==> src/rtl/pix_stream_pkg.sv <==
// rtl/pix_stream_pkg.sv - shared widths and default dimensions for the pixel stream framer
package pix_stream_pkg;

  localparam int DEF_DATA_W   = 8;
  localparam int DEF_CHANNELS = 3;
  localparam int DEF_IMG_W    = 512;
  localparam int DEF_IMG_H    = 512;
  localparam int DEF_DEPTH    = 16;

  function automatic int pix_w(input int data_w, input int channels);
    return data_w * channels;
  endfunction

  // Position counters need at least one bit even for a single-line frame.
  function automatic int pos_w(input int n);
    return (n > 1) ? $clog2(n) : 1;
  endfunction

  function automatic int level_w(input int depth);
    return $clog2(depth) + 1;
  endfunction

endpackage

==> src/rtl/pix_fifo.sv <==
// rtl/pix_fifo.sv - show-ahead pixel FIFO with occupancy level
module pix_fifo
  import pix_stream_pkg::*;
#(
  parameter int WIDTH = 24,
  parameter int DEPTH = 16
) (
  input  logic                      clk,
  input  logic                      rst_n,
  input  logic                      i_clear,
  input  logic                      i_wr_en,
  input  logic [WIDTH-1:0]          i_wr_data,
  input  logic                      i_rd_en,
  output logic [WIDTH-1:0]          o_rd_data,
  output logic [level_w(DEPTH)-1:0] o_level,
  output logic                      o_full,
  output logic                      o_empty
);

  localparam int PTR_W = (DEPTH > 1) ? $clog2(DEPTH) : 1;
  localparam int LVL_W = level_w(DEPTH);

  logic [WIDTH-1:0] r_mem [DEPTH];
  logic [PTR_W-1:0] r_wr_ptr;
  logic [PTR_W-1:0] r_rd_ptr;
  logic [LVL_W-1:0] r_level;
  logic             w_wr;
  logic             w_rd;

  assign o_full    = (r_level == LVL_W'(DEPTH));
  assign o_empty   = (r_level == '0);
  assign o_level   = r_level;
  assign o_rd_data = r_mem[r_rd_ptr];

  assign w_wr = i_wr_en && !o_full && !i_clear;
  assign w_rd = i_rd_en && !o_empty && !i_clear;

  // Storage is deliberately left unreset; out_valid masks stale contents.
  always_ff @(posedge clk) begin
    if (w_wr) begin
      r_mem[r_wr_ptr] <= i_wr_data;
    end
  end

  always_ff @(posedge clk or negedge rst_n) begin
    if (!rst_n) begin
      r_wr_ptr <= '0;
      r_rd_ptr <= '0;
      r_level  <= '0;
    end else if (i_clear) begin
      r_wr_ptr <= '0;
      r_rd_ptr <= '0;
      r_level  <= '0;
    end else begin
      if (w_wr) begin
        r_wr_ptr <= r_wr_ptr + 1'b1;
      end
      if (w_rd) begin
        r_rd_ptr <= r_rd_ptr + 1'b1;
      end
      case ({w_wr, w_rd})
        2'b10:   r_level <= r_level + 1'b1;
        2'b01:   r_level <= r_level - 1'b1;
        default: r_level <= r_level;
      endcase
    end
  end

endmodule

==> src/rtl/pixel_stream_framer.sv <==
// rtl/pixel_stream_framer.sv - buffers a raster pixel stream and tags it with position and frame markers
module pixel_stream_framer
  import pix_stream_pkg::*;
#(
  parameter int DATA_W   = DEF_DATA_W,
  parameter int CHANNELS = DEF_CHANNELS,
  parameter int IMG_W    = DEF_IMG_W,
  parameter int IMG_H    = DEF_IMG_H,
  parameter int DEPTH    = DEF_DEPTH
) (
  input  logic                                clk,
  input  logic                                rst_n,
  input  logic                                clear,
  input  logic [pix_w(DATA_W, CHANNELS)-1:0]  in_pixel,
  input  logic                                in_valid,
  output logic                                in_ready,
  output logic [pix_w(DATA_W, CHANNELS)-1:0]  out_pixel,
  output logic                                out_valid,
  input  logic                                out_ready,
  output logic [pos_w(IMG_W)-1:0]             out_x,
  output logic [pos_w(IMG_H)-1:0]             out_y,
  output logic                                out_sof,
  output logic                                out_eol,
  output logic                                out_eof,
  output logic [level_w(DEPTH)-1:0]           fifo_level,
  output logic                                frame_done,
  output logic [15:0]                         frame_count
);

  localparam int PIX_W = pix_w(DATA_W, CHANNELS);
  localparam int X_W   = pos_w(IMG_W);
  localparam int Y_W   = pos_w(IMG_H);

  logic [X_W-1:0] r_x;
  logic [Y_W-1:0] r_y;
  logic           r_frame_done;
  logic [15:0]    r_frame_count;
  logic           w_full;
  logic           w_empty;
  logic           w_in_xfer;
  logic           w_out_xfer;
  logic           w_last_x;
  logic           w_last_y;

  // rst_n gates in_ready so the source sees backpressure during reset.
  assign in_ready   = !w_full && !clear && rst_n;
  assign out_valid  = !w_empty;
  assign w_in_xfer  = in_valid && in_ready;
  assign w_out_xfer = out_valid && out_ready && !clear;

  pix_fifo #(
    .WIDTH (PIX_W),
    .DEPTH (DEPTH)
  ) u_fifo (
    .clk       (clk),
    .rst_n     (rst_n),
    .i_clear   (clear),
    .i_wr_en   (w_in_xfer),
    .i_wr_data (in_pixel),
    .i_rd_en   (w_out_xfer),
    .o_rd_data (out_pixel),
    .o_level   (fifo_level),
    .o_full    (w_full),
    .o_empty   (w_empty)
  );

  assign w_last_x = (r_x == X_W'(IMG_W - 1));
  assign w_last_y = (r_y == Y_W'(IMG_H - 1));

  assign out_x       = r_x;
  assign out_y       = r_y;
  assign out_sof     = out_valid && (r_x == '0) && (r_y == '0);
  assign out_eol     = out_valid && w_last_x;
  assign out_eof     = out_eol && w_last_y;
  assign frame_done  = r_frame_done;
  assign frame_count = r_frame_count;

  // frame_count survives clear so software can track frames across flushes.
  always_ff @(posedge clk or negedge rst_n) begin
    if (!rst_n) begin
      r_x           <= '0;
      r_y           <= '0;
      r_frame_done  <= 1'b0;
      r_frame_count <= '0;
    end else if (clear) begin
      r_x          <= '0;
      r_y          <= '0;
      r_frame_done <= 1'b0;
    end else begin
      r_frame_done <= 1'b0;
      if (w_out_xfer) begin
        if (w_last_x && w_last_y) begin
          r_x           <= '0;
          r_y           <= '0;
          r_frame_done  <= 1'b1;
          r_frame_count <= r_frame_count + 16'd1;
        end else if (w_last_x) begin
          r_x <= '0;
          r_y <= r_y + 1'b1;
        end else begin
          r_x <= r_x + 1'b1;
        end
      end
    end
  end

endmodule

==> config.mk <==
export PLATFORM = ihp-sg13g2
export DESIGN_NAME = pixel_stream_framer
export DESIGN_NICKNAME = d
export VERILOG_FILES = /design/src/rtl/pix_stream_pkg.sv /design/src/rtl/pix_fifo.sv /design/src/rtl/pixel_stream_framer.sv
export SDC_FILE = /design/constraint.sdc
export NUM_CORES = 1
export LEC_CHECK = 0
export ABC_AREA = 1
export BUFFER_PORTS_ARGS = -buffer_cell sg13g2_buf_2
export CORE_UTILIZATION = 55
export CTS_BUF_LIST = sg13g2_buf_16
export DETAILED_ROUTE_END_ITERATION = 10
export PLACE_DENSITY_LB_ADDON = 0.05
export SKIP_CTS_REPAIR_TIMING = 1
export SYNTH_ARGS = -nofsm -noshare
export SYNTH_HDL_FRONTEND = slang
export SYNTH_HIERARCHICAL = 1
export SYNTH_SLANG_ARGS = --single-unit
==> constraint.sdc <==
create_clock -name clk -period 1.6 [get_ports clk]
set_clock_uncertainty 0.05 [all_clocks]
set_input_delay 0.16 -clock clk [delete_from_list [all_inputs] [get_ports clk]]
set_output_delay 0.16 -clock clk [all_outputs]
set_load 0.005 [all_outputs]
==> results of run 1 <==
[layout make-up]
| cell class | count | area, sq um |
|---|---|---|
| inverters | 155 | 880.0 |
| repair buffers | 571 | 9901 |
| flip-flops and latches | 432 | 21180 |
| multi-input cells | 1541 | 14370 |
| tie cells | 384 | 2787 |
| clock buffers | 65 | 2948 |
| fillers | 2571 | 14440 |
[flip-flops by register name (all words and copies together) (netlist names)]
| signal | flops |
|---|---|
| u_fifo/r_mem | 384 |
| u_fifo/r_rd_ptr | 4 |
| out_x | 9 |
| out_y | 9 |
| frame_count | 16 |
| u_fifo/r_wr_ptr | 4 |
| u_fifo/o_level | 5 |
| frame_done | 1 |
[stage by stage]
step	total power (uW)	cell area, sq um	setup WS, ns	hold slack [ns]
finish	27560	52060	-0.1114	0.02492
global route	28290	52060	-0.2490	-0.00001765
CTS	26960	46030	-0.2941	-0.04060
detailed placement	17950	43080	-0.1223	0.2292
global placement	17920	43080	-0.07542	0.2239
floorplan	16640	39800	0.01753	0.2070
[how the worst min path moves through the flow]
| stage | end | slack [ns] | cells after the start |
|---|---|---|---|
| floorplan | frame_count[0] | 0.21 | 0 |
| detailed placement | u_fifo/r_mem[9][7] | 0.23 | 2 |
| finish | u_fifo/r_mem[14][7] | 0.02 | 3 |
| global route | u_fifo/r_mem[14][7] | -0.00002 | 3 |
| CTS | u_fifo/r_mem[14][9] | -0.04 | 3 |
| global placement | u_fifo/r_mem[13][21] | 0.22 | 2 |
[worst max-delay path, cell delays in order, from the launching register on]
cell      delay, ns
dfrbpq_2       0.18
nor2_2         0.04
nand3_1        0.05
inv_1          0.05
nor3_2         0.08
and2_1         0.11
nand2_2        0.08
nor2_2         0.12
inv_4          0.06
nor3_2         0.13
buf_2          0.14
nand2_2        0.14
buf_16         0.14
buf_16         0.08
o21ai_1        0.10
[cells in the final DEF, fill, tap and decap left out, types with 24 or more instances in the layout]
cell,n
buf_1,202
nor4_2,32
nand3_1,32
a21oi_1,75
nand2b_1,37
buf_2,144
buf_16,161
nor3_2,32
o21ai_1,498
nor3_1,29
nand2_2,118
nand2_1,328
tiehi,384
nor2_2,49
buf_4,24
nor2_1,195
dfrbpq_1,424
inv_1,141
buf_8,98
[report_power, final]
part           switching (uW)  total (uW)  internal [uW]
Clock                    3180        9090           5900
Sequential                147       15200          15000
Combinational            1840        3280           1430
[kinds of logic (layout without fill, tap and decap cells)]
| group | count (synthesis) | count (layout) | synth area share (%) |
|---|---|---|---|
| other cells | 1 | 384 | 0.01961 |
| simple gates | 901 | 901 | 19.60 |
| flops | 432 | 432 | 57.19 |
| xor+xnor | 13 | 13 | 0.5099 |
| compound gates | 627 | 627 | 15.70 |
| buf+inv | 327 | 791 | 6.991 |
[layer usage]
layer	GRT usage, %	vias to the layer above	routed length (um)
Metal1	-	9306	-
Metal2	29.66	8741	46700
Metal3	19.45	594	36770
Metal4	0.4138	15	4216
Metal5	0	-	98
==> run metrics, run 1 <==
register area share after synthesis=57.19%; final net count=3,177; Post-Syn Area=0.03701 sq mm; first-pass GRT wire length=123,800 um; RSZ-0062 raised after global routing=yes; count leader, synth=o21ai_1; P&R area growth vs syn=40.67%; clk slew on worst S/H paths=0.03 ns; worst-case clock buffer depth=3; CP max FO=8; Gate Count Post-Synth=2,301; Max Clk Rate=584.3 MHz; Unique masters post-synth=31; via count=18,660; chip width=294.4 um; hold wc startpoint=in_pixel[7]; placed insts=2,975; r2r worst-path depth=14; Synth warnings=4; num rows=68; Die ar.=0.08667 sq mm; status=finished, violations left; Final Hold Viols=0; post-synth top area cell=dfrbpq_1; Critical R2R Launch=u_fifo/o_level[3]; pin count of the biggest net entering global routing=9; vias in the first global route=17,600; failing checks=negative setup slack; Final Slew Violations=0; CTS H-tree lvls=3; Final WS setup=-0.1114 ns; post-route setup TNS=-15.56 ns; Routed Antenna Nets=0; R2R Path End=u_fifo/r_mem[12][17]; worst-skew pair later-pin latency=0.28 ns; Routed WL=87,780 um; Tcrit/Tclk final=107.0%; clk root buf=buf_16; tap cell count=0; # DRC=0; TritonCTS buffer count=63; max-fanout violation count=0; CTS tree=done; global-route usage over all layers=12.14%; final core utilization=78.29%; count of input and output buffers=97; max-cap viol count=0; DRT Pass-1 Iters=7; Core ar.=0.06650 sq mm; R2R Setup Slk=-0.11 ns; Worst Tran Pin Value=0.3245 ns; I/O pin count=98; share of cells above drive strength 1=22.40%; initial DRC count=1,227; synth top area cells=dfrbpq_1 (57%), o21ai_1 (12%), nand2_1 (8.3%); FF+latch count, synth=432; static leakage=1.361 uW; Worst IR Drop VDD=10.23 mV; CP Capture Point=u_fifo/r_mem[12][17]; Overflow after GRT=0; Initial Util=55.65%; GPL Wtd Cong=0.4933; Tmin final=1.711 ns; synthesized area per cell=16.08 sq um; Startpoint Class=flip-flop; vias per cell=5.926; worst rel slew slack=87.06%; CP endpoint kind=flip-flop; CTS sink cnt=432; routed len/inst=27.89 um; HP Class=input pin to flip-flop; Die Height=294.4 um; Primary FF master, synth=dfrbpq_1; WP data arrival=1.80 ns; Finished Layout Cells=3,148; initial antenna violation count=0; ANT cells=0; Synth top area share=57.19%; Synth top cells by count=o21ai_1 (498), dfrbpq_1 (432), nand2_1 (423); Pwr Density=529.4 mW/mm^2; Post-DP HPWL=61,550 um; Critical Path RT=1.69 ns; crit path from=u_fifo/o_level[3]; final setup fails=346; Crit Path Category=flip-flop to flip-flop
Note: power is estimated with default switching activity, not from simulation.
==> run 2, diff against run 1 <==
Settings changed: CELL_PAD_IN_SITES_DETAIL_PLACEMENT set to 0, CELL_PAD_IN_SITES_GLOBAL_PLACEMENT set to 1, CORE_UTILIZATION 55 to 44.
==> run 2 against run 1 <==
Compared with the run above:
- the run still ends with negative setup slack unresolved
- cell area fell by 0.79%
- via count fell by 3.7%
- wire length rose by 1.5%
- critical path depth fell by 3
- critical endpoint is now out_pixel[1]
==> run metrics, run 2 (synthesis gave the netlist of run 1 again) <==
status=finished, violations left; failing checks=negative setup slack; final net count=3,193; ANT cells=0; Tcrit/Tclk final=108.6%; RSZ-0062 raised after global routing=yes; Finished Layout Cells=3,164; CTS H-tree lvls=3; Tmin final=1.738 ns; I/O pin count=98; R2R Path End=out_y[5]; CP Capture Point=out_pixel[1]; chip width=325.0 um; global-route usage over all layers=10.51%; Final WS setup=-0.1384 ns; static leakage=2.366 uW; Post-DP HPWL=65,560 um; Die ar.=0.1056 sq mm; WP data arrival=1.53 ns; DRT Pass-1 Iters=5; Crit Path Category=flip-flop to primary output; Routed Antenna Nets=0; Overflow after GRT=0; Die Height=325.0 um; commonest non-fill, non-tap cell in the layout=o21ai_1; PnR Total Power=27,570 uW; multi-input logic area=0.01397 sq mm; R2R Setup Slk=-0.10 ns; crit path from=u_fifo/r_rd_ptr[1]; Sequential Area=0.02118 sq mm; busiest grt layer=Metal2; routed len/inst=28.16 um; CP endpoint kind=primary output; Startpoint Class=flip-flop; crit-path leading delay family=buffers and inverters; Worst IR Drop VDD=7.740 mV; HP Class=input pin to flip-flop; max-cap viol count=0; Metal4 usage=0.08428%; CP Depth=11; worst rel slew slack=87.98%; share of cells above drive strength 1=20.16%; worst-case clock buffer depth=3; Critical Path RT=1.39 ns; CTS sink cnt=432; vias per cell=5.680; pre-CTS setup slack=-0.1441 ns; Metal3 GRT Util=17.16%; r2r worst-path depth=19; CTS tree=done; CP max FO=8; clk slew on worst S/H paths=0.03 ns; max reg flops=384; Routed WL=89,090 um; P&R area growth vs syn=39.56%; Final Slew Violations=0; Worst Tran Pin Value=0.3014 ns; post-route setup TNS=-6.142 ns; Max Clk Rate=575.3 MHz; Initial Util=44.51%; num rows=76; CP max-delay cell=dfrbpq_2; pin count of the biggest net entering global routing=9; Pwr Density=533.8 mW/mm^2; Metal2 Usage GRT=25.59%; Final Hold Viols=0; delay of the slowest critical-path stage=0.24 ns; via count=17,970; final setup fails=208; final core utilization=62.11%; TritonCTS buffer count=63; # DRC=0; initial antenna violation count=0; vias in the first global route=17,760; first-pass GRT wire length=129,700 um; tap cell count=0; Critical R2R Launch=out_y[1]; WP buf/inv=6; Largest Register=u_fifo/r_mem; clk root buf=buf_16; placed insts=2,971; Filler Cell Count=4,172; commonest non-fill, non-tap cells in the layout=o21ai_1 (498), dfrbpq_1 (423), tiehi (384); GPL Wtd Cong=0.4916; Core ar.=0.08315 sq mm; initial DRC count=915; max-fanout violation count=0; worst-path cell chain=inv_2 -> nor2_2 -> inv_2 -> buf_8 -> buf_8 -> buf_2 -> o21ai_1 -> nor4_1 -> nor3_1 -> nor2_2 -> buf_2; count of input and output buffers=97; worst-skew pair later-pin latency=0.29 ns
-- run 2: cell count changes in the layout (fill, tap and decap cells not counted), sizes merged --
cell         before  now
buf             629  641
dlygate4sd3       7   11
-- run 2: cell type report --
type	instances	share of cell area, %
clock buffers	65	5.709
flip-flops and latches	432	41.01
inverters	155	1.711
repair buffers	587	19.14
tie cells	384	5.396
multi-input cells	1541	27.04
-- run 2: metal layers --
metal   share of wire [%]  routed length [um]
Metal2                 54               47720
Metal3                 44               38850
Metal4                2.8                2513
Metal5                  0                   0
-- run 2: how the worst min path moves through the flow --
stage	startpoint	to	slack, ns	depth (start not counted)
finish	in_pixel[16]	u_fifo/r_mem[14][16]	0.02	3
global route	in_pixel[22]	u_fifo/r_mem[14][22]	0.002	3
floorplan	rst_n	frame_count[0]	0.21	0
detailed placement	u_fifo/r_mem[9][16]	u_fifo/r_mem[9][16]	0.23	2
global placement	u_fifo/r_mem[9][22]	u_fifo/r_mem[9][22]	0.22	2
CTS	in_pixel[19]	u_fifo/r_mem[14][19]	-0.06	3
-- run 2: power breakdown --
group,switching (uW),total [uW],internal [uW]
registers,141,15200,15000
logic,1800,3230,1430
clock network,3250,9160,5900
total,5190,27600,22400
-- run 2: worst register-to-register path, stage by stage, from the launching register on --
cell	delay [ns]
dfrbpq_2	0.20
nand2_2	0.08
nor2b_2	0.06
nand4_1	0.12
buf_1	0.11
buf_1	0.07
buf_1	0.06
buf_1	0.07
buf_1	0.07
buf_1	0.07
buf_1	0.06
buf_1	0.07
buf_1	0.08
buf_1	0.06
buf_1	0.06
buf_1	0.06
buf_1	0.06
buf_2	0.07
a21oi_2	0.06
nor2_1	0.03
-- run 2: metrics by stage --
step           area [sq um]  hold slack [ns]
2_1_floorplan         39800           0.2070
3_3_place_gp          43470           0.2245
3_5_place_dp          43470           0.2288
4_1_cts               46420         -0.05810
5_1_grt               51650         0.001722
6_report              51650          0.02122
==> run 3, diff against run 2 <==
Settings changed: CORE_UTILIZATION 44 to 45, CTS_BUF_LIST sg13g2_buf_16 to sg13g2_buf_8, HOLD_SLACK_MARGIN set to 0.06.
==> run 3 against run 2 <==
Compared with the run above:
- the flow still finishes with violations (negative setup slack)
- critical path depth did not move
- sequential power about the same
- cell count decreased by 0.16%
- worst hold slack improved by 0.073 ns
- register-to-register slack about the same
- combinational power up 7.7%
- total power down 12%
- cell area fell by 0.82%
- maximum frequency is 4.5% lower
- largest cell class unchanged
- largest power group unchanged
==> run metrics, run 3 (synthesis gave the netlist of run 1 again) <==
commonest non-fill, non-tap cells in the layout=o21ai_1 (498), dfrbpq_1 (423), tiehi (384); static leakage=2.232 uW; Routed Antenna Nets=0; delay of the slowest critical-path stage=0.25 ns; CTS H-tree lvls=3; Final Hold Viols=0; # DRC=0; Core ar.=0.08110 sq mm; Filler Cell Count=4,136; clk root buf=buf_8; failing checks=negative setup slack; Min Hold Slack=0.09396 ns; clk slew on worst S/H paths=0.03 ns; GPL Wtd Cong=0.4745; Largest Register=u_fifo/r_mem; status=finished, violations left; Sequential Area=0.02118 sq mm; via count=18,030; DRT Pass-1 Iters=4; Critical R2R Launch=u_fifo/o_level[2]; Metal2 wire length=46,810 um; crit path from=u_fifo/r_rd_ptr[0]; Metal3 WL=40,450 um; Die Height=321.8 um; HP Class=input pin to flip-flop; CP endpoint kind=primary output; multi-input logic area=0.01420 sq mm; chip width=321.8 um; WP data arrival=1.61 ns; CP max-delay cell=dfrbpq_2; tap cell count=0; count of input and output buffers=97; Tcrit/Tclk final=113.8%; Worst Tran Pin Value=0.2962 ns; Pwr Density=475.6 mW/mm^2; Final Slew Violations=0; Startpoint Class=flip-flop; Critical Path RT=1.39 ns; r2r worst-path depth=15; share of cells above drive strength 1=22.54%; Crit Path Category=flip-flop to primary output; Final WS setup=-0.2201 ns; vias per cell=5.709; PnR Total Power=24,360 uW; commonest non-fill, non-tap cell in the layout=o21ai_1; hold path cells=3; CP max FO=6; vias in the first global route=17,880; TritonCTS buffer count=63; worst rel slew slack=88.19%; Max Clk Rate=549.4 MHz; Routed WL=89,290 um; final setup fails=213; max-cap viol count=0; R2R Path End=u_fifo/r_mem[4][8]; P&R area growth vs syn=38.42%; final net count=3,188; Tmin final=1.820 ns; DR WL Metal4=2002 um; pin count of the biggest net entering global routing=9; Post-DP HPWL=65,390 um; Overflow after GRT=0; worst-skew pair later-pin latency=0.33 ns; first-pass GRT wire length=128,300 um; num rows=75; CTS tree=done; initial DRC count=972; worst-path cell chain=buf_8 -> nor2_2 -> buf_8 -> buf_16 -> buf_16 -> o21ai_1 -> a21oi_1 -> a221oi_1 -> a22oi_1 -> buf_2 -> buf_2; Worst IR Drop VDD=16.26 mV; max-fanout violation count=0; initial antenna violation count=0; RSZ-0062 raised after global routing=yes; worst-case clock buffer depth=3; CTS sink cnt=432; routed len/inst=28.27 um; Initial Util=45.63%; CP Capture Point=out_pixel[4]; ANT cells=0; R2R Setup Slk=-0.11 ns; global-route usage over all layers=10.73%; I/O pin count=98; max reg flops=384; Die ar.=0.1035 sq mm
run 3: cell types whose count changed in the layout (fill, tap and decap cells not counted), sizes merged:
| cell | before | now |
|---|---|---|
| buf | 641 | 627 |
| dlygate4sd3 | 11 | 20 |
run 3: worst max-delay path, delay by kind of cell, from the launching register on:
| family | cells | cell delay, ns |
|---|---|---|
| buffers and inverters | 6 | 0.59 |
| AO/OA/AOI/OAI | 4 | 0.32 |
| flip-flops | 1 | 0.25 |
| AND/OR/NAND/NOR | 1 | 0.11 |
run 3: worst min path at each step:
stage | startpoint | endpoint | slack (ns)
2_1_floorplan | rst_n | frame_count[0] | 0.21
3_3_place_gp | u_fifo/r_mem[9][9] | u_fifo/r_mem[9][9] | 0.23
3_5_place_dp | u_fifo/r_mem[5][4] | u_fifo/r_mem[5][4] | 0.23
4_1_cts | in_pixel[19] | u_fifo/r_mem[14][19] | -0.08
5_1_grt | in_pixel[11] | u_fifo/r_mem[14][11] | 0.07
6_report | in_pixel[11] | u_fifo/r_mem[14][11] | 0.09
run 3: cell type report:
class	count	share of cell area [%]
Sequential cell	432	41.35
Multi-Input combinational cell	1541	27.73
Timing Repair Buffer	582	20.77
Tie cell	384	5.440
Clock buffer	65	2.993
Inverter	155	1.721
run 3: stage by stage:
step           instances  setup WS, ns  util (%)  area [sq um]  setup TNS, ns
3_5_place_dp        2965       -0.1714     53.66         43520         -9.073
2_1_floorplan       2684       0.01753         -         39800              0
3_3_place_gp        2965       -0.1217     53.66         43520         -2.790
4_1_cts             3030       -0.4654     55.55         45060         -20.74
5_1_grt             3159       -0.3415     63.16         51230         -50.13
6_report            3159       -0.2201     63.16         51230         -9.912
run 3: power by group:
| part | internal [uW] | switching, uW |
|---|---|---|
| sequential | 15000 | 145 |
| clock | 2990 | 2740 |
| combinational | 1610 | 1870 |
run 3: per-layer routing:
layer	up-vias	share of wire [%]	GRT usage, %
Metal4	4	2.2	0.06165
Metal5	-	0.040	0
Metal3	299	45	18.41
Metal2	8413	52	24.97
Metal1	9318	-	-
